The PDK used here is IHP SG13G2 with a modified .lib file: the timing, capacitance and power values were changed, while the .lef, .gds and wire RC files are unchanged. All results below are for the modified .lib, and differ from what the original PDK gives.

**src/rtl/lcd_hd44780_framebuf_ctrl.sv**
```systemverilog
`timescale 1ns/1ps
`default_nettype none
// ============================================================================
// Module   : lcd_hd44780_framebuf_ctrl
// Purpose  : HD44780 character-LCD driver with an internal frame buffer.
//            The panel is initialised once and then refreshed continuously
//            from the buffer. E timing is generated as SETUP/PULSE/HOLD
//            phases counted in system clocks.
// Ports    : clk, reset (async, active high), ready_i (init start enable),
//            wr_en/wr_addr/wr_data (frame-buffer write port),
//            init_done, frame_done (1-cycle end-of-refresh pulse),
//            lcd_rs, lcd_rw (tied 0), lcd_en, lcd_data[7:0].
// Options  : define LCD_4BIT_EN for a 4-bit bus on lcd_data[7:4].
// Revision : 1.0 - initial release
// ============================================================================
module lcd_hd44780_framebuf_ctrl #(
  parameter int NUM_ROWS          = 2,
  parameter int NUM_COLS          = 16,
  parameter int POWERUP_CYCLES    = 2000000,
  parameter int SETUP_CYCLES      = 4,
  parameter int EN_HIGH_CYCLES    = 25,
  parameter int CMD_HOLD_CYCLES   = 2500,
  parameter int CLEAR_HOLD_CYCLES = 100000
) (
  input  logic                                 clk,
  input  logic                                 reset,
  input  logic                                 ready_i,
  input  logic                                 wr_en,
  input  logic [$clog2(NUM_ROWS*NUM_COLS)-1:0] wr_addr,
  input  logic [7:0]                           wr_data,
  output logic                                 init_done,
  output logic                                 frame_done,
  output logic                                 lcd_rs,
  output logic                                 lcd_rw,
  output logic                                 lcd_en,
  output logic [7:0]                           lcd_data
);

  function automatic int max_of(input int a, input int b);
    return (a > b) ? a : b;
  endfunction

  localparam int DEPTH   = NUM_ROWS * NUM_COLS;
  localparam int AW      = $clog2(DEPTH);
  localparam int ROW_W   = (NUM_ROWS > 1) ? $clog2(NUM_ROWS) : 1;
  localparam int COL_W   = $clog2(NUM_COLS);
  localparam int CNT_MAX = max_of(max_of(POWERUP_CYCLES, CLEAR_HOLD_CYCLES),
                                  max_of(CMD_HOLD_CYCLES, max_of(SETUP_CYCLES, EN_HIGH_CYCLES)));
  localparam int CNT_W   = $clog2(CNT_MAX + 1);
`ifdef LCD_4BIT_EN
  localparam int INIT_LEN = 8;
`else
  localparam int INIT_LEN = 4;
`endif
  localparam int IDX_W   = $clog2(INIT_LEN);

  typedef enum logic [2:0] {PWR_WAIT, WAIT_READY, INIT, SET_ROW, WR_CHARS} state_t;
  typedef enum logic [1:0] {PH_IDLE, PH_SETUP, PH_PULSE, PH_HOLD} phase_t;

  state_t             state, state_n;
  phase_t             phase;
  logic [CNT_W-1:0]   cnt, hold_len;
  logic [ROW_W-1:0]   row, row_n;
  logic [COL_W-1:0]   col, col_n;
  logic [IDX_W-1:0]   init_idx, idx_n;
  logic [7:0]         fb [DEPTH];
  logic               load, fd_n, id_set, hold_end, byte_done, clear_cmd;
  logic               item_rs, item_single;
  logic [7:0]         item_byte, row_base;
  logic [AW-1:0]      rd_idx;
`ifdef LCD_4BIT_EN
  logic [7:0]         byte_q;
  logic               lo_nib, single, first_half;
`endif

  assign lcd_rw = 1'b0;

  // Hold length depends on the byte in flight; between the two nibbles of a
  // 4-bit transfer the hold is only SETUP_CYCLES long.
  always_comb begin
`ifdef LCD_4BIT_EN
    clear_cmd  = !lcd_rs && (byte_q == 8'h01);
    first_half = !lo_nib && !single;
    hold_len   = first_half ? CNT_W'(SETUP_CYCLES)
               : (clear_cmd ? CNT_W'(CLEAR_HOLD_CYCLES) : CNT_W'(CMD_HOLD_CYCLES));
    hold_end   = (phase == PH_HOLD) && (cnt == hold_len - CNT_W'(1));
    byte_done  = hold_end && !first_half;
`else
    clear_cmd  = !lcd_rs && (lcd_data == 8'h01);
    hold_len   = clear_cmd ? CNT_W'(CLEAR_HOLD_CYCLES) : CNT_W'(CMD_HOLD_CYCLES);
    hold_end   = (phase == PH_HOLD) && (cnt == hold_len - CNT_W'(1));
    byte_done  = hold_end;
`endif
  end

  // Next-state logic. The next byte is chosen from the *next* state so that a
  // new SETUP starts on the cycle right after the previous hold ends.
  always_comb begin
    state_n     = state;
    row_n       = row;
    col_n       = col;
    idx_n       = init_idx;
    load        = 1'b0;
    fd_n        = 1'b0;
    id_set      = 1'b0;
    item_rs     = 1'b0;
    item_single = 1'b0;
    item_byte   = 8'h00;
    row_base    = 8'h00;
    rd_idx      = '0;
    case (state)
      PWR_WAIT:   if (cnt == CNT_W'(POWERUP_CYCLES - 1)) state_n = WAIT_READY;
      WAIT_READY: if (ready_i) begin
        state_n = INIT;
        idx_n   = '0;
        load    = 1'b1;
      end
      INIT: if (byte_done) begin
        load = 1'b1;
        if (init_idx == IDX_W'(INIT_LEN - 1)) begin
          state_n = SET_ROW;
          row_n   = '0;
          id_set  = 1'b1;
        end else begin
          idx_n = init_idx + IDX_W'(1);
        end
      end
      SET_ROW: if (byte_done) begin
        state_n = WR_CHARS;
        col_n   = '0;
        load    = 1'b1;
      end
      WR_CHARS: if (byte_done) begin
        load = 1'b1;
        if (col == COL_W'(NUM_COLS - 1)) begin
          state_n = SET_ROW;
          if (row == ROW_W'(NUM_ROWS - 1)) begin
            row_n = '0;
            fd_n  = 1'b1;
          end else begin
            row_n = row + ROW_W'(1);
          end
        end else begin
          col_n = col + COL_W'(1);
        end
      end
      default: state_n = PWR_WAIT;
    endcase

    case (2'(row_n))
      2'd0:    row_base = 8'h00;
      2'd1:    row_base = 8'h40;
      2'd2:    row_base = 8'(NUM_COLS);
      default: row_base = 8'(64 + NUM_COLS);
    endcase
    rd_idx = AW'(int'(row_n) * NUM_COLS + int'(col_n));

    case (state_n)
      INIT: begin
`ifdef LCD_4BIT_EN
        case (idx_n)
          3'd0, 3'd1, 3'd2: begin item_byte = 8'h30; item_single = 1'b1; end
          3'd3:             begin item_byte = 8'h20; item_single = 1'b1; end
          3'd4:             item_byte = 8'h28;
          3'd5:             item_byte = 8'h06;
          3'd6:             item_byte = 8'h0C;
          default:          item_byte = 8'h01;
        endcase
`else
        case (idx_n)
          2'd0:    item_byte = 8'h38;
          2'd1:    item_byte = 8'h06;
          2'd2:    item_byte = 8'h0C;
          default: item_byte = 8'h01;
        endcase
`endif
      end
      SET_ROW:  item_byte = 8'h80 | row_base;
      WR_CHARS: begin
        item_rs   = 1'b1;
        item_byte = fb[rd_idx];
      end
      default: item_byte = 8'h00;
    endcase
  end

  always_ff @(posedge clk or posedge reset) begin
    if (reset) begin
      state      <= PWR_WAIT;
      phase      <= PH_IDLE;
      cnt        <= '0;
      row        <= '0;
      col        <= '0;
      init_idx   <= '0;
      lcd_rs     <= 1'b0;
      lcd_en     <= 1'b0;
      lcd_data   <= 8'h00;
      init_done  <= 1'b0;
      frame_done <= 1'b0;
`ifdef LCD_4BIT_EN
      byte_q     <= 8'h00;
      lo_nib     <= 1'b0;
      single     <= 1'b0;
`endif
    end else begin
      state      <= state_n;
      row        <= row_n;
      col        <= col_n;
      init_idx   <= idx_n;
      frame_done <= fd_n;
      if (id_set) init_done <= 1'b1;
      if (load) begin
        phase  <= PH_SETUP;
        cnt    <= '0;
        lcd_en <= 1'b0;
        lcd_rs <= item_rs;
`ifdef LCD_4BIT_EN
        byte_q   <= item_byte;
        single   <= item_single;
        lo_nib   <= 1'b0;
        lcd_data <= {item_byte[7:4], 4'h0};
`else
        lcd_data <= item_byte;
`endif
      end else begin
        case (phase)
          PH_IDLE:  cnt <= (state == PWR_WAIT && state_n == PWR_WAIT) ? cnt + CNT_W'(1) : '0;
          PH_SETUP: if (cnt == CNT_W'(SETUP_CYCLES - 1)) begin
            phase  <= PH_PULSE;
            cnt    <= '0;
            lcd_en <= 1'b1;
          end else cnt <= cnt + CNT_W'(1);
          PH_PULSE: if (cnt == CNT_W'(EN_HIGH_CYCLES - 1)) begin
            phase  <= PH_HOLD;
            cnt    <= '0;
            lcd_en <= 1'b0;
          end else cnt <= cnt + CNT_W'(1);
          default: if (hold_end) begin
            cnt <= '0;
`ifdef LCD_4BIT_EN
            if (first_half) begin
              phase    <= PH_SETUP;
              lo_nib   <= 1'b1;
              lcd_data <= {byte_q[3:0], 4'h0};
            end else phase <= PH_IDLE;
`else
            phase <= PH_IDLE;
`endif
          end else cnt <= cnt + CNT_W'(1);
        endcase
      end
    end
  end

  // Frame buffer: resets to spaces; out-of-range addresses are dropped.
  always_ff @(posedge clk or posedge reset) begin
    if (reset) begin
      for (int i = 0; i < DEPTH; i++) fb[i] <= 8'h20;
    end else if (wr_en && (int'(wr_addr) < DEPTH)) begin
      fb[wr_addr] <= wr_data;
    end
  end

endmodule
`default_nettype wire
```
**config.mk**
```make
export PLATFORM = ihp-sg13g2
export DESIGN_NAME = lcd_hd44780_framebuf_ctrl
export DESIGN_NICKNAME = d
export VERILOG_FILES = /design/src/rtl/lcd_hd44780_framebuf_ctrl.sv
export SDC_FILE = /design/constraint.sdc
export NUM_CORES = 1
export LEC_CHECK = 0
export BUFFER_PORTS_ARGS = -buffer_cell sg13g2_buf_2
export CORE_AREA = 18 18 263 266
export DETAILED_ROUTE_END_ITERATION = 7
export DIE_AREA = 0 0 281 284
export LIB_FILES = /design/modified/sg13g2_stdcell_typ_1p20V_25C.lib
export SETUP_SLACK_MARGIN = 0.2
export SLEW_MARGIN = 40
export SYNTH_ARGS = -nofsm -noshare
export SYNTH_HDL_FRONTEND = slang
export SYNTH_SLANG_ARGS = --single-unit
export TNS_END_PERCENT = 10
```
**constraint.sdc**
```tcl
create_clock -name clk -period 10.38 [get_ports clk]
set_clock_uncertainty 0.05 [all_clocks]
set_input_delay 1.038 -clock clk [delete_from_list [all_inputs] [get_ports clk]]
set_output_delay 1.038 -clock clk [all_outputs]
set_load 0.03 [all_outputs]
```
**ihp-sg13g2_excerpts/config.mk**
```make
# Some lines of ihp-sg13g2/config.mk
# A value set with ?= is a default, which the design's own settings replace.
export DONT_USE_CELLS += \
sg13g2_lgcp_1 \
sg13g2_sighold \
sg13g2_slgcp_1 \
sg13g2_dfrbp_2
export IO_PLACER_V ?= Metal2
export IO_PLACER_H ?= Metal3
export MIN_ROUTING_LAYER    ?= Metal2
export MAX_ROUTING_LAYER    ?= Metal5
```
**ihp-sg13g2_excerpts/tech.lef**
```lef
# Some lines of ihp-sg13g2/lef/sg13g2_tech.lef
LAYER Metal2
  TYPE ROUTING ;
  DIRECTION VERTICAL ;
  PITCH 0.48 ;
  WIDTH 0.20 ;
END Metal2
LAYER Metal3
  TYPE ROUTING ;
  DIRECTION HORIZONTAL ;
  PITCH 0.42 ;
  WIDTH 0.20 ;
END Metal3
LAYER Metal4
  TYPE ROUTING ;
  DIRECTION VERTICAL ;
  PITCH 0.48 ;
  WIDTH 0.20 ;
END Metal4
LAYER Metal5
  TYPE ROUTING ;
  DIRECTION HORIZONTAL ;
  PITCH 0.42 ;
  WIDTH 0.20 ;
END Metal5
# Some lines of ihp-sg13g2/lef/sg13g2_stdcell.lef
SITE CoreSite
  CLASS CORE ;
  SIZE 0.48 BY 3.78 ;
END CoreSite
```
**ihp-sg13g2_excerpts/setRC.tcl**
```tcl
# Some lines of ihp-sg13g2/setRC.tcl
# kohm/um and pF/um, for estimates until the routed wires are extracted.
set_layer_rc -layer Metal2 -resistance 2.53519E-03 -capacitance 1.69121E-04
set_layer_rc -layer Metal3 -resistance 1.54329E-03 -capacitance 1.82832E-04
set_layer_rc -layer Metal4 -resistance 6.31424E-04 -capacitance 1.66454E-04
set_layer_rc -layer Metal5 -resistance 6.84051E-04 -capacitance 8.57431E-05
set_wire_rc -signal -resistance 2.07259E-03 -capacitance 1.73072E-04
set_wire_rc -clock -resistance 2.48603E-03 -capacitance 1.44812E-04
```
**ihp-sg13g2_excerpts/modified/cells.lib**
```liberty
/* modified .lib: these are not the original PDK's values */
/* An excerpt, not the whole library; the values are the modified ones that the flow read. It holds,
   for a selection of cell families, the type with the most instances after synthesis of the first
   run. It also covers part of the worst setup path after synthesis of the first run. Some of that
   path's arcs have their delay table, with only the index points near the path's slews and loads.
   Where several tables fit an arc's edges, the slowest sets its delay; tables that set no delay on
   this path are left out. Further tables are examples, with their first few index points only.
   Everything else is left out. */
/* /design/modified/sg13g2_stdcell_typ_1p20V_25C.lib (modified) */
library (sg13g2_stdcell_typ_1p20V_25C) {
  delay_model : table_lookup;
  capacitive_load_unit (1,pf);
  leakage_power_unit : "1pW";
  time_unit : "1ns";
  voltage_unit : "1V";
  nom_voltage : 1.2;
  power_lut_template (POWER_7x7ds1) {
    variable_1 : input_transition_time;
    variable_2 : total_output_net_capacitance;
  }
  lu_table_template (TIMING_DELAY_7x7ds1) {
    variable_1 : input_net_transition;
    variable_2 : total_output_net_capacitance;
  }
  power_lut_template (passive_POWER_7x1ds1) {
    variable_1 : input_transition_time;
  }
  cell (sg13g2_a21o_1) {
    area : 12.7008;
    pin (X) {
      direction : "output";
      function : "((A1*A2)+B1)";
      timing () {
        related_pin : "A1";
        timing_sense : positive_unate;
        timing_type : combinational;
        when : "!B1";
        cell_fall (TIMING_DELAY_7x7ds1) {
          index_1 ("0.0186, 0.0966, 0.174");
          index_2 ("0.001, 0.0234, 0.039");
          values ( \
            "0.114119, 0.193031, 0.23731", \
            "0.151173, 0.230925, 0.275423", \
            "0.176084, 0.25802, 0.302856" \
          );
        }
      }
    }
    pin (A1) {
      direction : "input";
      capacitance : 0.00233712;
    }
    pin (A2) {
      direction : "input";
      capacitance : 0.00241431;
    }
    pin (B1) {
      direction : "input";
      capacitance : 0.0022632;
    }
  }
  cell (sg13g2_a21oi_1) {
    area : 9.072;
    cell_leakage_power : 109.898;
    pin (Y) {
      direction : "output";
      function : "!((A1*A2)+B1)";
    }
    pin (A1) {
      direction : "input";
      capacitance : 0.00259197;
    }
    pin (A2) {
      direction : "input";
      capacitance : 0.00262256;
    }
    pin (B1) {
      direction : "input";
      capacitance : 0.00247533;
    }
  }
  cell (sg13g2_and2_1) {
    area : 9.072;
    cell_leakage_power : 90.8226;
    pin (X) {
      direction : "output";
      function : "(A*B)";
    }
    pin (A) {
      direction : "input";
      capacitance : 0.00193235;
    }
    pin (B) {
      direction : "input";
      capacitance : 0.00192745;
    }
  }
  cell (sg13g2_and4_2) {
    area : 16.3296;
    pin (X) {
      direction : "output";
      function : "(A*B*C*D)";
      timing () {
        related_pin : "C";
        timing_sense : positive_unate;
        timing_type : combinational;
        cell_rise (TIMING_DELAY_7x7ds1) {
          index_1 ("0.0186, 0.0966, 0.174");
          index_2 ("0.001, 0.0468");
          values ( \
            "0.170666, 0.273322", \
            "0.200827, 0.304241", \
            "0.225192, 0.329802" \
          );
        }
      }
    }
    pin (A) {
      direction : "input";
      capacitance : 0.00180399;
    }
    pin (B) {
      direction : "input";
      capacitance : 0.00189436;
    }
    pin (C) {
      direction : "input";
      capacitance : 0.0018927;
    }
    pin (D) {
      direction : "input";
      capacitance : 0.0018978;
    }
  }
  cell (sg13g2_buf_1) {
    area : 7.2576;
    cell_leakage_power : 93.7694;
    pin (X) {
      direction : "output";
      function : "A";
      internal_power () {
        related_pin : "A";
        rise_power (POWER_7x7ds1) {
          index_1 ("0.0186, 0.0966, 0.174");
          index_2 ("0.001, 0.0234, 0.039");
          values ( \
            "0.00354294, 0.00379714, 0.00379061", \
            "0.00337469, 0.00358305, 0.00363066", \
            "0.00339824, 0.00355109, 0.00355644" \
          );
        }
      }
    }
    pin (A) {
      direction : "input";
      capacitance : 0.00167491;
    }
  }
  cell (sg13g2_buf_8) {
    area : 23.5872;
    pin (X) {
      direction : "output";
      function : "A";
      timing () {
        related_pin : "A";
        timing_sense : positive_unate;
        timing_type : combinational;
        cell_fall (TIMING_DELAY_7x7ds1) {
          index_1 ("0.0186, 0.0966, 0.174");
          index_2 ("0.001, 0.1872, 0.312");
          values ( \
            "0.047911, 0.0977238, 0.12487", \
            "0.0761505, 0.126883, 0.154074", \
            "0.0949521, 0.147329, 0.174532" \
          );
        }
      }
    }
    pin (A) {
      direction : "input";
      capacitance : 0.00633868;
    }
  }
  cell (sg13g2_dfrbpq_1) {
    area : 48.9888;
    cell_leakage_power : 546.252;
    pin (Q) {
      direction : "output";
      function : "IQ";
      timing () {
        related_pin : "CLK";
        timing_sense : non_unate;
        timing_type : rising_edge;
        cell_fall (TIMING_DELAY_7x7ds1) {
          index_1 ("0.0186, 0.0966");
          index_2 ("0.0234, 0.039, 0.0648");
          values ( \
            "0.204936, 0.238856, 0.294842", \
            "0.241916, 0.275971, 0.331927" \
          );
        }
      }
    }
    pin (CLK) {
      direction : "input";
      capacitance : 0.00276968;
      internal_power () {
        rise_power (passive_POWER_7x1ds1) {
          index_1 ("0.0186, 0.0966, 0.174");
          values ( \
            "0.00883744, 0.0085284, 0.00854952" \
          );
        }
      }
    }
    pin (D) {
      direction : "input";
      capacitance : 0.00141962;
    }
    pin (RESET_B) {
      direction : "input";
      capacitance : 0.00508666;
    }
    ff (IQ,IQN) {
      clear : "RESET_B'";
      clocked_on : "CLK";
      next_state : "D";
    }
  }
  cell (sg13g2_inv_1) {
    area : 5.4432;
    cell_leakage_power : 51.0326;
    pin (Y) {
      direction : "output";
      function : "!(A)";
      timing () {
        related_pin : "A";
        timing_sense : negative_unate;
        timing_type : combinational;
        cell_rise (TIMING_DELAY_7x7ds1) {
          index_1 ("0.0186, 0.0966");
          index_2 ("0.001, 0.0234");
          values ( \
            "0.0269398, 0.111215", \
            "0.0521818, 0.166866" \
          );
        }
      }
    }
    pin (A) {
      direction : "input";
      capacitance : 0.00203589;
    }
  }
  cell (sg13g2_mux2_1) {
    area : 18.144;
    cell_leakage_power : 310.387;
    pin (X) {
      direction : "output";
      function : "(!S*A0)+(S*A1)";
      internal_power () {
        related_pin : "S";
        rise_power (POWER_7x7ds1) {
          index_1 ("0.0186, 0.0966, 0.174");
          index_2 ("0.001, 0.0234");
          values ( \
            "0.00780602, 0.00813334", \
            "0.00772747, 0.00803819", \
            "0.00770064, 0.00795047" \
          );
        }
      }
    }
    pin (A0) {
      direction : "input";
      capacitance : 0.00258591;
    }
    pin (A1) {
      direction : "input";
      capacitance : 0.00268269;
    }
    pin (S) {
      direction : "input";
      capacitance : 0.00469679;
    }
  }
  cell (sg13g2_mux2_2) {
    area : 19.9584;
    pin (X) {
      direction : "output";
      function : "(!S*A0)+(S*A1)";
      timing () {
        related_pin : "S";
        timing_sense : negative_unate;
        timing_type : combinational;
        when : "(A0 * !A1)";
        cell_fall (TIMING_DELAY_7x7ds1) {
          index_1 ("0.0186, 0.0966");
          index_2 ("0.001, 0.0468");
          values ( \
            "0.140765, 0.209928", \
            "0.170119, 0.239503" \
          );
        }
      }
    }
    pin (A0) {
      direction : "input";
      capacitance : 0.00257803;
    }
    pin (A1) {
      direction : "input";
      capacitance : 0.002674;
    }
    pin (S) {
      direction : "input";
      capacitance : 0.00468923;
    }
  }
  cell (sg13g2_nand2_1) {
    area : 7.2576;
    cell_leakage_power : 65.8089;
    pin (Y) {
      direction : "output";
      function : "!(A*B)";
    }
    pin (A) {
      direction : "input";
      capacitance : 0.0026262;
    }
    pin (B) {
      direction : "input";
      capacitance : 0.00271009;
    }
  }
  cell (sg13g2_nand4_1) {
    area : 10.8864;
    pin (Y) {
      direction : "output";
      function : "!(A*B*C*D)";
      timing () {
        related_pin : "B";
        timing_sense : negative_unate;
        timing_type : combinational;
        cell_fall (TIMING_DELAY_7x7ds1) {
          index_1 ("0.0186, 0.0966, 0.174");
          index_2 ("0.001, 0.0234");
          values ( \
            "0.0840434, 0.294054", \
            "0.114583, 0.331845", \
            "0.136332, 0.367682" \
          );
        }
      }
    }
    pin (A) {
      direction : "input";
      capacitance : 0.00261264;
    }
    pin (B) {
      direction : "input";
      capacitance : 0.00273941;
    }
    pin (C) {
      direction : "input";
      capacitance : 0.00275645;
    }
    pin (D) {
      direction : "input";
      capacitance : 0.0027294;
    }
  }
  cell (sg13g2_nor2_1) {
    area : 7.2576;
    cell_leakage_power : 91.2159;
    pin (Y) {
      direction : "output";
      function : "!(A+B)";
    }
    pin (A) {
      direction : "input";
      capacitance : 0.00255417;
    }
    pin (B) {
      direction : "input";
      capacitance : 0.00245201;
    }
  }
  cell (sg13g2_nor4_1) {
    area : 10.8864;
    pin (Y) {
      direction : "output";
      function : "!(A+B+C+D)";
      timing () {
        related_pin : "A";
        timing_sense : negative_unate;
        timing_type : combinational;
        cell_rise (TIMING_DELAY_7x7ds1) {
          index_1 ("0.0186, 0.0966, 0.174");
          index_2 ("0.001, 0.0234");
          values ( \
            "0.147155, 0.485905", \
            "0.179274, 0.519015", \
            "0.200675, 0.543537" \
          );
        }
      }
    }
    pin (A) {
      direction : "input";
      capacitance : 0.00250887;
    }
    pin (B) {
      direction : "input";
      capacitance : 0.00252252;
    }
    pin (C) {
      direction : "input";
      capacitance : 0.00249676;
    }
    pin (D) {
      direction : "input";
      capacitance : 0.00237938;
    }
  }
  cell (sg13g2_o21ai_1) {
    area : 9.072;
    cell_leakage_power : 165.898;
    pin (Y) {
      direction : "output";
      function : "!((A1+A2)*B1)";
      timing () {
        related_pin : "A1";
        timing_sense : negative_unate;
        timing_type : combinational;
        cell_rise (TIMING_DELAY_7x7ds1) {
          index_1 ("0.0186, 0.0966");
          index_2 ("0.001, 0.0234");
          values ( \
            "0.070852, 0.237045", \
            "0.101069, 0.271394" \
          );
        }
      }
    }
    pin (A1) {
      direction : "input";
      capacitance : 0.00340527;
    }
    pin (A2) {
      direction : "input";
      capacitance : 0.00337401;
    }
    pin (B1) {
      direction : "input";
      capacitance : 0.00324173;
    }
  }
  cell (sg13g2_or2_1) {
    area : 9.072;
    pin (X) {
      direction : "output";
      function : "(A+B)";
      timing () {
        related_pin : "B";
        timing_sense : positive_unate;
        timing_type : combinational;
        cell_fall (TIMING_DELAY_7x7ds1) {
          index_1 ("0.0186, 0.0966, 0.174, 0.3294");
          index_2 ("0.001, 0.0234");
          values ( \
            "0.125584, 0.220161", \
            "0.172246, 0.268087", \
            "0.205342, 0.303394", \
            "0.25362, 0.356079" \
          );
        }
      }
    }
    pin (A) {
      direction : "input";
      capacitance : 0.00222187;
    }
    pin (B) {
      direction : "input";
      capacitance : 0.00206741;
    }
  }
  cell (sg13g2_or4_1) {
    area : 14.5152;
    cell_leakage_power : 150.172;
    pin (X) {
      direction : "output";
      function : "(A+B+C+D)";
    }
    pin (A) {
      direction : "input";
      capacitance : 0.00232906;
    }
    pin (B) {
      direction : "input";
      capacitance : 0.00224744;
    }
    pin (C) {
      direction : "input";
      capacitance : 0.00221795;
    }
    pin (D) {
      direction : "input";
      capacitance : 0.00214406;
    }
  }
  cell (sg13g2_tielo) {
    area : 7.2576;
    cell_leakage_power : 42.8075;
    pin (L_LO) {
      direction : "output";
      function : "0";
    }
  }
  cell (sg13g2_xnor2_1) {
    area : 14.5152;
    cell_leakage_power : 165.552;
    pin (Y) {
      direction : "output";
      function : "!(A^B)";
      timing () {
        related_pin : "A";
        timing_sense : non_unate;
        timing_type : combinational;
        cell_rise (TIMING_DELAY_7x7ds1) {
          index_1 ("0.0186, 0.0966");
          index_2 ("0.001, 0.0234");
          values ( \
            "0.0728908, 0.249796", \
            "0.109797, 0.292901" \
          );
        }
      }
    }
    pin (A) {
      direction : "input";
      capacitance : 0.00562179;
    }
    pin (B) {
      direction : "input";
      capacitance : 0.00508831;
    }
  }
}
```
Results with the modified .lib:
### Use of the excerpt's cells after synthesis of the first run

Instances and area
* mux2_1: number 342, area 6205.2 um2
* dfrbpq_1: number 301, area 14745.6 um2
* buf_1: number 93, area 675.0 um2
* nor2_1: number 86, area 624.2 um2
* nand2_1: number 44, area 319.3 um2
* a21oi_1: number 38, area 344.7 um2
* o21ai_1: number 19, area 172.4 um2
* nor4_1: number 15, area 163.3 um2
* and2_1: number 13, area 117.9 um2
* inv_1: number 13, area 70.8 um2
* xnor2_1: number 11, area 159.7 um2
* nand4_1: number 10, area 108.9 um2
* buf_8: number 8, area 188.7 um2
* a21o_1: number 8, area 101.6 um2
* or4_1: number 5, area 72.6 um2
* or2_1: number 5, area 45.4 um2
* and4_2: number 2, area 32.7 um2
* mux2_2: number 1, area 20.0 um2
* tielo: number 1, area 7.3 um2
* types not in the excerpt (23): number 190, area 3033.3 um2
* total: number 1205, area 27208.3 um2

### Cell delays on the worst setup path before layout of the first run

Ideal clock, no wire load.

* kind: reg2reg
* launch clock arrival: 0.0000 ns

Arc by arc
* dfrbpq_1: pins CLK->Q, edge in and out rise->fall, slew at the input 0.0000 ns, load capacitance 0.0351 pF, arc delay 0.2216 ns, output arrival 0.2216 ns
* nor4_1: pins A->Y, edge in and out fall->rise, slew at the input 0.1112 ns, load capacitance 0.0019 pF, arc delay 0.1974 ns, output arrival 0.4190 ns
* and4_2: pins C->X, edge in and out rise->rise, slew at the input 0.1348 ns, load capacitance 0.0095 pF, arc delay 0.2321 ns, output arrival 0.6511 ns
* mux2_2: pins S->X, edge in and out rise->fall, slew at the input 0.0587 ns, load capacitance 0.0123 pF, arc delay 0.1730 ns, output arrival 0.8241 ns
* or4_1: pins A->X, edge in and out fall->fall, slew at the input 0.0451 ns, load capacitance 0.0026 pF, arc delay 0.2942 ns, output arrival 1.1183 ns
* buf_4: pins A->X, edge in and out fall->fall, slew at the input 0.0610 ns, load capacitance 0.0236 pF, arc delay 0.0749 ns, output arrival 1.1932 ns
* nand2_2: pins A->Y, edge in and out fall->rise, slew at the input 0.0259 ns, load capacitance 0.0028 pF, arc delay 0.0294 ns, output arrival 1.2226 ns
* nand4_1: pins B->Y, edge in and out rise->fall, slew at the input 0.0267 ns, load capacitance 0.0084 pF, arc delay 0.1569 ns, output arrival 1.3795 ns
* or2_1: pins B->X, edge in and out fall->fall, slew at the input 0.1582 ns, load capacitance 0.0049 pF, arc delay 0.2157 ns, output arrival 1.5952 ns
* a21o_1: pins A1->X, edge in and out fall->fall, slew at the input 0.0543 ns, load capacitance 0.0062 pF, arc delay 0.1496 ns, output arrival 1.7448 ns
* buf_8: pins A->X, edge in and out fall->fall, slew at the input 0.0459 ns, load capacitance 0.0226 pF, arc delay 0.0636 ns, output arrival 1.8085 ns
* nand2b_2: pins A_N->Y, edge in and out fall->fall, slew at the input 0.0190 ns, load capacitance 0.0062 pF, arc delay 0.1136 ns, output arrival 1.9221 ns
* buf_8: pins A->X, edge in and out fall->fall, slew at the input 0.0412 ns, load capacitance 0.0442 pF, arc delay 0.0677 ns, output arrival 1.9898 ns
* nor2_2: pins A->Y, edge in and out fall->rise, slew at the input 0.0248 ns, load capacitance 0.0014 pF, arc delay 0.0540 ns, output arrival 2.0438 ns

* arrival time: 2.0438 ns
* data required time: 10.2082 ns
* path slack: 8.1645 ns

Results with the modified .lib:
==> results of run 1 <==
[registers in the layout, indices dropped and copies added, names as in the netlist]
name        count
fb            256
cnt            21
lcd_data        8
col             4
state           3
init_idx        2
phase           2
frame_done      1
init_done       1
lcd_en          1
lcd_rs          1
row             1
[Yosys cell counts]
master    count
nor3_2        1
and4_2        2
nand4_1      10
nor2_1       86
mux2_2        1
and3_1        6
or2_2         1
mux4_1       30
a221oi_1      7
buf_1        93
or2_1         5
nor3_1       15
tielo         1
a21oi_2       1
buf_4        19
inv_1        13
mux2_1      342
nor4_1       15
buf_2         9
buf_8         8
nand3b_1      7
or3_1         3
o21ai_1      19
nand2b_2      1
a21o_1        8
xnor2_1      11
or4_2         1
a21oi_1      38
and4_1        3
nor2_2       10
buf_16        3
a22oi_1      11
and2_1       13
nand2_1      44
inv_2         1
nand3_1      29
xor2_1        9
dfrbpq_1    301
nor2b_1       5
nand2b_1     17
nand2_2       1
or4_1         5
[layer usage]
metal   up-vias  wire length [um]
Metal4        2              1500
Metal3      194             22800
Metal2     4515             25800
Metal1     4731                 -
Metal5        -                 7
[worst max path at each step]
stage	slack, ns	to	cells past startpoint
floorplan	2.47	cnt[0]	1
global placement	7.38	fb[17]	5
detailed placement	7.33	fb[250]	5
CTS	7.30	lcd_data[7]	13
global route	6.93	lcd_data[7]	13
finish	7.30	lcd_data[7]	13
[power groups by stage]
stage          logic (uW)  registers [uW]  clock network (uW)
2_1_floorplan         166            1530                   0
3_3_place_gp          215            1520                   0
3_5_place_dp          218            1530                   0
4_1_cts               220            1520                 699
5_1_grt               242            1530                 741
6_report              218            1520                 695
[cell type report]
class,instances,share of cell area
Tie cell,1,0.000248
Sequential cell,301,0.504
Clock buffer,49,0.0693
Multi-Input combinational cell,757,0.377
Inverter,14,0.00267
Clock inverter,1,0.000372
Timing Repair Buffer,181,0.0466
[logic make-up (layout without fill, tap and decap cells)]
kind of cell | count (synthesis) | in the layout | synth area share
compound gates | 84 | 84 | 0.0314
xor+xnor | 20 | 20 | 0.0107
buf+inv | 146 | 245 | 0.0527
flops | 301 | 301 | 0.542
mux | 373 | 373 | 0.271
other cells | 1 | 1 | 0.000267
simple gates | 280 | 280 | 0.0922
[metrics by stage]
step           power (uW)  cell area [um2]  instances   util
3_3_place_gp         1740            27200       1254  0.453
2_1_floorplan        1700            27200       1205      -
3_5_place_dp         1740            27200       1254  0.453
4_1_cts              2440            29300       1304  0.487
6_report             2430            29300       1304  0.487
5_1_grt              2520            29300       1304  0.487
==> qor.yml, run 1 <==
status:
  status: "finished clean"
clock_network:
  cts_buffers: 47
  cts_buffer_depth: 3
  cts_sinks: 301
  clk_pin_slew_ns: 0.02
  clk_latency_ns: 0.21
  root_buffer: "buf_8"
  cts_resized: 0
  postCtsSetupBuffers: 0
  ctsHtreeMaxLevel: 3
  cts_tree: "built"
  holdBufCountCts: 0
sta:
  hold_violations: 0
  tightest_slew_ns: 1.25
  final_max_slew_viol_count: 0
  max_slew_margin: 0.502
  fin_hold_ws_ns: 0.241
  fin_crit_sh: 0.297
  fin_tns_setup_ns: 0
  setup_viol: 0
  drv_fanout: 0
  post-route-min-period_ns: 3.08
  rsz0062_at_grt: "no"
  final.setup.worst_slack_ns: 7.30
  max_freq_mhz: 324
setup_path:
  cp_slowest_cell: "nand2b_1"
  end_kind: "flop"
  path_buf_inv: 4
  reg2reg_from: "cnt[18]"
  path_delay_family: "simple AND/OR/NAND/NOR gates"
  reg2reg_depth: 13
  crit_type: "reg2reg"
  crit_chain: "nor4_1 -> nand2b_1 -> nor3_2 -> nand3_1 -> nand2_1 -> buf_1 -> buf_1 -> buf_1 -> buf_1 -> mux4_1 -> mux2_1 -> a221oi_1 -> nand4_1"
  cp_max_fo: 8
  max_stage_delay_ns: 0.29
  r2r_slack_ns: 7.30
  cp_common_cell: "buf_1"
  critical_path_required_ns: 10.40
  r2r-end: "lcd_data[7]"
  crit_start: "cnt[18]"
  crit_arrival_ns: 3.10
  critPathLaunchType: "flop"
pwr:
  power_switching_uw: 462
  pwr-share-clk: 0.286
  power.density_nw_per_um2: 83.2
  p_seq_frac: 0.625
  p_int_uw: 1970
  swShare: 0.190
  p_comb_frac: 0.090
  worst_ir_drop_vdd_mv: 1.57
  p_leak_uw: 1.69
logic_synthesis:
  syn-cell-area_um2: 27200
  synth.net_count: 1222
  ys_types: 42
  synth_area_leaders: "dfrbpq_1 54%, mux2_1 23%, mux4_1 4.2%, buf_1 2.5%, nor2_1 2.3%"
  synth_cells: 1205
  avgSynthCellArea_um2: 22.6
  yosysSeqAreaShare: 0.542
  yosys_warnings: 1
  yosysTopAreaCellShare: 0.542
  ys_ff_latch: 301
  yosys.area.top_type: "dfrbpq_1"
route:
  first_pass_iters: 5
  ant_nets: 0
  num_vias: 9442
  wl_per_cell_um: 38.4
  drt-initial-drc-count: 547
  routed_wl_um: 50100
  vias_per_cell: 7.24
  drc: 0
global_route:
  grt_first_pass_wirelength_um: 76200
  gr-usage-metal4: 0.00163
  grt-busiest-layer: "Metal2"
  grtUsagemetal3: 0.134
  grt_pass1_vias: 10200
  grt_usage: 0.0822
  grt_max_degree: 9
  grt_overflow_total: 0
  antenna_found_initial: 0
  use_metal2: 0.200
final_layout:
  filler_cell_count: 3232
  n_antenna_cell: 0
  final_common_cell: "mux2_1"
  seq_area_um2: 14700
  fin_nets: 1320
  drive_gt1_frac: 0.0752
  multi_input_area_um2: 11000
  syn_to_final_growth_pct: 7.52
  layout_common_cells: "342 x mux2_1, 301 x dfrbpq_1, 153 x buf_1, 86 x nor2_1, 44 x nand2_1"
floorplan:
  core_area_um2: 60000
  die_h_um: 284
  start_util: 0.453
  die_w_um: 281
  rows: 65
  die_area_um2: 79800
  tap_cells: 0
  top_level_ports: 30
worst_hold_path:
  min_from: "init_done"
  min-delay-path-class: "reg2reg"
  hold_depth: 1
  whs_endpoint: "init_done"
place:
  hpwl_um: 37400
  globalplace.congestion: 0.478
  portBuffers: 28
  pre_cts_ws_ns: 7.33
flow_run:
  max-cap-violations: 0
Power figures use the tool's default switching activity.
==> run 2, diff against run 1 <==
Settings changed: ABC_AREA set to 1, CORE_AREA 18 18 263 266 to 18 18 266 269, DIE_AREA 0 0 281 284 to 0 0 284 287.
Clock period 10.38 ns to 3.15 ns, I/O delays scaled along.
Results with the modified .lib:
==> run 2 against run 1 <==
Power grew to 3.3 times the previous value. Clock-buffer cell count is the same. Flip-flop and latch count unchanged. Global-route usage up 1.4 points. Cell area is 5.2% higher. Clock power grew to 3.4 times the previous value. Worst hold slack got worse by 0.010 ns. Fmax rose by 14%. Via count up 41%. Die area up 2.1%.
==> qor.yml, run 2 <==
route:
  first_pass_iters: 5  # unchanged
  vias_per_cell: 6.45  # -11%
  wl_metal4_um: 2280  # +52%
  routed_wl_um: 59900  # +20%
  num_vias: 13300  # +41%
  wl_per_cell_um: 29.0  # -25%
  drc: 0  # unchanged
  metal2_length_um: 31000  # +20%
  drt-initial-drc-count: 833  # +52%
  ant_nets: 0  # unchanged
  wl_metal3_um: 26400  # +16%
logic_synthesis:
  yosysSeqAreaShare: 0.528  # -0.0142
  ys_types: 31  # -26%
  synth_cells: 1908  # +58%
  avgSynthCellArea_um2: 14.6  # -35%
  synth.net_count: 1925  # +58%
  yosys.area.top_type: "dfrbpq_1"
  yosysTopAreaCellShare: 0.528  # -0.0142
  synth.most_common_cell: "nand2_1"
  ys_top_cells_by_count: "403 x nand2_1, 301 x dfrbpq_1, 291 x o21ai_1"
  ys_ff_latch: 301  # unchanged
  syn-cell-area_um2: 27900  # +2.7%
  synthFlopType: "dfrbpq_1"
  yosys_warnings: 1  # unchanged
  synth_area_leaders: "dfrbpq_1 53%, nand2_1 10%, o21ai_1 9.4%, nand3_1 8.9%, buf_1 3.7%"
flow_run:
  max-cap-violations: 0  # unchanged
sta:
  rsz0062_at_grt: "yes"
  post-route-min-period_ns: 2.71  # -0.371 ns
  hold_violations: 0  # unchanged
  max_slew_margin: 0.727  # +0.225
  setup_viol: 0  # unchanged
  fin_hold_ws_ns: 0.230  # -0.0104 ns
  fin_crit_sh: 0.861  # +0.564
  final_max_slew_viol_count: 0  # unchanged
  fin_tns_setup_ns: 0  # unchanged
  drv_fanout: 0  # unchanged
  max_freq_mhz: 369  # +14%
  tightest_slew_ns: 0.683  # -0.564 ns
setup_path:
  reg2reg_from: "cnt[10]"
  cp_max_fo: 7  # -1
  crit_arrival_ns: 2.73  # -0.37 ns
  crit_start: "cnt[10]"
  crit_type: "reg2reg"
  end_kind: "flop"
  reg2reg_depth: 22  # +9
  critical_path_required_ns: 3.17  # -7.23 ns
  critPathLaunchType: "flop"
clock_network:
  cts_buffer_depth: 3  # unchanged
  clk_latency_ns: 0.21  # about the same
  cts_sinks: 301  # unchanged
  cts_tree: "built"
  holdBufCountCts: 0  # unchanged
  ctsHtreeMaxLevel: 3  # unchanged
  root_buffer: "buf_8"
  cts_buffers: 47  # unchanged
  clk_pin_slew_ns: 0.02  # about the same
floorplan:
  top_level_ports: 30  # unchanged
  die_area_um2: 81500  # +2.1%
  start_util: 0.452  # -0.00109
  rows: 66  # +1.5%
  die_h_um: 287  # +1.1%
  tap_cells: 0  # unchanged
  core_area_um2: 61800  # +2.9%
  die_w_um: 284  # +1.1%
final_layout:
  layout_common_cells: "400 x nand2_1, 301 x dfrbpq_1, 291 x o21ai_1, 275 x nand3_1, 240 x buf_1"
  fin_nets: 2083  # +58%
  reg.largest.list: "fb x256, cnt x21, lcd_data x8"
  filler_cell_count: 3638  # +13%
  finalNonFillerCells: 2067  # +59%
  n_antenna_cell: 0  # unchanged
  drive_gt1_frac: 0.0614  # -0.0137
  syn_to_final_growth_pct: 10.1
  utilization: 0.498  # +0.0107
  multi_input_area_um2: 11000  # -0.63%
  largest_register_ffs: 256  # unchanged
  final_common_cell: "nand2_1"
  seq_area_um2: 14700  # unchanged
  largest-register: "fb"
place:
  place_inst: 2013  # +61%
  globalplace.congestion: 0.510  # +6.7%
  portBuffers: 28  # unchanged
  hpwl_um: 45800  # +22%
global_route:
  grt_first_pass_wirelength_um: 92100  # +21%
  grt_usage: 0.0964  # +0.0142
  grt_pass1_vias: 13400  # +31%
  grt_max_degree: 9  # unchanged
  grt_overflow_total: 0  # unchanged
  antenna_found_initial: 0  # unchanged
pwr:
  p_total_uw: 8090  # +230%
  p_leak_uw: 1.64  # -3.0%
  power.density_nw_per_um2: 263  # +220%
  worst_ir_drop_vdd_mv: 10.3  # +550%
worst_hold_path:
  hold_depth: 1  # unchanged
  min_from: "cnt[0]"
  min-delay-path-class: "reg2reg"
status:
  status: "finished clean"
## run 2: routing by layer
layer | vias up | part of all wire | global-route usage
Metal4 | 17 | 0.038 | 0.00171
Metal1 | 6775 | - | -
Metal3 | 341 | 0.44 | 0.152
Metal5 | - | 0.0030 | 0
Metal2 | 6202 | 0.52 | 0.242
## run 2: layout make-up
class,count,share of cell area
Sequential cell,301,0.479
Multi-Input combinational cell,1273,0.356
Timing Repair Buffer,283,0.0693
Clock buffer,49,0.0659
Inverter,159,0.0291
Clock inverter,1,0.000354
Tie cell,1,0.000236
## run 2: what timing repair did
action,CTS,global route
endpoints found under the setup margin,0,8
endpoints found under the hold margin,0,0
setup buffers,0,4
gates resized for setup,0,9
## run 2: through the flow
stage                     setup slack [ns]  area [um2]
after floorplan                      0.880       27900
after global placement               0.263       28700
after detailed placement             0.289       28700
after CTS                            0.236       30700
after global routing                 0.176       30800
final                                0.439       30800
## run 2: cell families after synthesis
| group | Yosys count | synth area share |
|---|---|---|
| flops | 301 | 0.528 |
| buf+inv | 333 | 0.0807 |
| xor+xnor | 2 | 0.00104 |
| compound gates | 324 | 0.106 |
| other cells | 1 | 0.000260 |
| simple gates | 947 | 0.285 |
## run 2: power breakdown
part / total, uW / internal (uW) / switching, uW
Sequential: 4960 / 4780 / 177
Combinational: 811 / 349 / 462
Clock: 2330 / 1280 / 1050
## run 2: path summary, 6_finish.rpt
kind / to / slack, ns
max: lcd_data[0] / 0.44
min: cnt[0] / 0.23
max reg2reg: lcd_data[0] / 0.44
min reg2reg: cnt[0] / 0.23
max in group asynchronous: fb[210] / 1.82
min in group asynchronous: fb[34] / 0.28
## run 2: critical path, stage by stage, from the launching register on
cell and delay, ns:
dfrbpq_1 0.18, inv_1 0.07, nor2_1 0.12, nand2b_1 0.09
nor2_1 0.11, nand2_1 0.08, nand2_1 0.09, nand2_1 0.09
nor2b_2 0.12, o21ai_1 0.08, buf_2 0.08, nand2_1 0.04
inv_1 0.04, a21oi_1 0.07, buf_1 0.14, inv_1 0.25
buf_1 0.14, buf_1 0.07, nand3_1 0.05, nand3_1 0.18
nand3_1 0.17, nand3_1 0.13, a21oi_1 0.12
==> run 3, diff against run 2 <==
Settings changed: CORE_AREA 18 18 266 269 to 18 18 245 248, DIE_AREA 0 0 284 287 to 0 0 263 266, PLACE_DENSITY set to 0.74.
Results with the modified .lib:
==> run 3 against run 2 <==
Cell area about the same. Via count up 3.9%. Utilization up 10 points. Critical path depth unchanged. Cell count about the same. Wire length down 1.2%. Worst hold slack about the same. First-iteration DRC count up 22%. Critical endpoint is now lcd_data[4].
==> qor.yml, run 3 (synthesis results as in run 2) <==
floorplan:
  core_area_um2: 51400  # -17%
  tap_cells: 0  # unchanged
  die_area_um2: 70000  # -14%
  die_w_um: 263  # -7.4%
  top_level_ports: 30  # unchanged
  rows: 60  # -9.1%
  die_h_um: 266  # -7.3%
  start_util: 0.544  # +0.0916
pwr:
  power.density_nw_per_um2: 262  # -0.28%
  power_switching_uw: 1670  # -1.0%
  p_seq_frac: 0.614  # +0.002
  p_comb_frac: 0.100  # about the same
  worst_ir_drop_vdd_mv: 7.61  # -26%
  pwr-share-clk: 0.286  # about the same
  swShare: 0.207  # -0.00164
  p_leak_uw: 1.18  # -28%
  p_int_uw: 6410  # about the same
route:
  wl_per_cell_um: 28.6  # -1.2%
  ant_nets: 0  # unchanged
  routed_wl_um: 59200  # -1.2%
  drc: 0  # unchanged
  drt-initial-drc-count: 1018  # +22%
  num_vias: 13900  # +3.9%
  first_pass_iters: 5  # unchanged
  vias_per_cell: 6.70  # +3.9%
clock_network:
  holdBufCountCts: 0  # unchanged
  clk_pin_slew_ns: 0.02  # about the same
  ctsHtreeMaxLevel: 3  # unchanged
  root_buffer: "buf_8"
  cts_sinks: 301  # unchanged
  cts_buffer_depth: 3  # unchanged
  clk_latency_ns: 0.21  # about the same
  cts_buffers: 47  # unchanged
  cts_tree: "built"
sta:
  final_max_slew_viol_count: 0  # unchanged
  setup_viol: 0  # unchanged
  max_slew_margin: 0.755  # +0.0279
  hold_violations: 0  # unchanged
  drv_fanout: 0  # unchanged
  fin_crit_sh: 0.861  # about the same
  rsz0062_at_grt: "yes"
  fin_tns_setup_ns: 0  # unchanged
  post-route-min-period_ns: 2.71  # +0.00173 ns
  max_freq_mhz: 369  # about the same
  tightest_slew_ns: 0.613  # -0.0700 ns
final_layout:
  drive_gt1_frac: 0.0580  # -0.00341
  multi_input_area_um2: 11000  # +0.17%
  reg.largest.list: "fb x256, cnt x21, lcd_data x8"
  finalNonFillerCells: 2068  # +0.048%
  fin_nets: 2084  # +0.048%
  largest-register: "fb"
  largest_register_ffs: 256  # unchanged
  seq_area_um2: 14700  # unchanged
  layout_common_cells: "400 x nand2_1, 301 x dfrbpq_1, 291 x o21ai_1, 275 x nand3_1, 252 x buf_1"
  utilization: 0.599  # +0.101
  final_common_cell: "nand2_1"
  filler_cell_count: 2679  # -26%
  n_antenna_cell: 0  # unchanged
  syn_to_final_growth_pct: 10.2  # about the same
setup_path:
  crit_arrival_ns: 2.74  # about the same
  reg2reg_from: "cnt[3]"
  r2r-end: "lcd_data[4]"
  r2r_slack_ns: 0.44  # about the same
  crit_type: "reg2reg"
  critical_path_required_ns: 3.18  # about the same
  critPathLaunchType: "flop"
  cp_max_fo: 7  # unchanged
  end_kind: "flop"
  reg2reg_depth: 22  # unchanged
global_route:
  antenna_found_initial: 0  # unchanged
  grt_pass1_vias: 13600  # +1.4%
  grt_usage: 0.111  # +0.0145
  grt_overflow_total: 0  # unchanged
  grt_max_degree: 9  # unchanged
  grt_first_pass_wirelength_um: 91800  # -0.39%
place:
  hpwl_um: 45100  # -1.5%
  place_inst: 2014  # +0.050%
  portBuffers: 28  # unchanged
  globalplace.congestion: 0.510  # about the same
flow_run:
  max-cap-violations: 0  # unchanged
worst_hold_path:
  min_from: "cnt[0]"
  min-delay-path-class: "reg2reg"
  hold_depth: 1  # unchanged
  whs_endpoint: "cnt[0]"
status:
  status: "finished clean"
==> run 3: cell types whose count changed in the layout (fill, tap and decap cells not counted), sizes merged <==
cell	previous run	this run
buf	332	333
==> run 3: routing by layer <==
metal	GRT usage	vias up	wire, um
Metal3	0.172	538	25700
Metal2	0.274	6540	29300
Metal5	0	-	49
Metal4	0.00994	6	4040
Metal1	-	6776	-
==> run 3: worst max-delay path, cell delays in order (launching register included) <==
cell and delay (ns):
dfrbpq_1 0.19, nand2_1 0.15, nand2b_1 0.13, nor2_1 0.11
nand2_1 0.08, nand2_1 0.09, nand3_1 0.18, nor2_2 0.15
nand2_1 0.10, nand2_1 0.06, buf_2 0.09, buf_2 0.11
buf_1 0.11, buf_2 0.10, buf_1 0.11, nand2_1 0.08
o21ai_1 0.05, nand2_1 0.08, nand3_1 0.07, nand3_1 0.16
nand3_1 0.12, nand3_1 0.11, a21oi_1 0.09
==> run 3: worst max-delay path by stage <==
| stage | startpoint | endpoint | slack, ns | cells after the start |
|---|---|---|---|---|
| floorplan | reset | cnt[0] | 0.88 | 1 |
| global placement | lcd_data[3] | lcd_data[4] | 0.17 | 21 |
| detailed placement | lcd_data[4] | lcd_data[2] | 0.11 | 21 |
| CTS | lcd_data[4] | lcd_data[2] | 0.18 | 21 |
| global route | lcd_rs | lcd_data[2] | 0.17 | 23 |
| finish | cnt[3] | lcd_data[4] | 0.44 | 22 |
==> run 3: metrics by stage <==
stage	power [uW]	hold WS, ns	area (um2)	setup slack (ns)
3_3_place_gp	5740	0.219	28700	0.169
2_1_floorplan	5520	0.208	27900	0.880
5_1_grt	8370	0.234	30800	0.166
4_1_cts	8080	0.233	30700	0.184
3_5_place_dp	5770	0.230	28700	0.107
6_report	8080	0.230	30800	0.437
==> run 3: repair_timing <==
item | CTS | global route
setup buffers | 0 | 4
setup endpoints to repair | 8 | 10
pin swaps | 0 | 4
gates resized for setup | 2 | 12
==> run 3: area by class of cell <==
type | count | share of cell area
Multi-Input combinational cell | 1273 | 0.356
Tie cell | 1 | 0.000236
Timing Repair Buffer | 284 | 0.0688
Sequential cell | 301 | 0.479
Clock buffer | 49 | 0.0658
Clock inverter | 1 | 0.000354
Inverter | 159 | 0.0295
==> run 3: power groups by stage <==
| stage | sequential (uW) | combinational (uW) | clock, uW |
|---|---|---|---|
| final | 4960 | 810 | 2310 |
| after global routing | 5000 | 917 | 2460 |
| after CTS | 4960 | 804 | 2320 |
| after detailed placement | 4980 | 799 | 0 |
| after global placement | 4970 | 769 | 0 |
| after floorplan | 4920 | 596 | 0 |
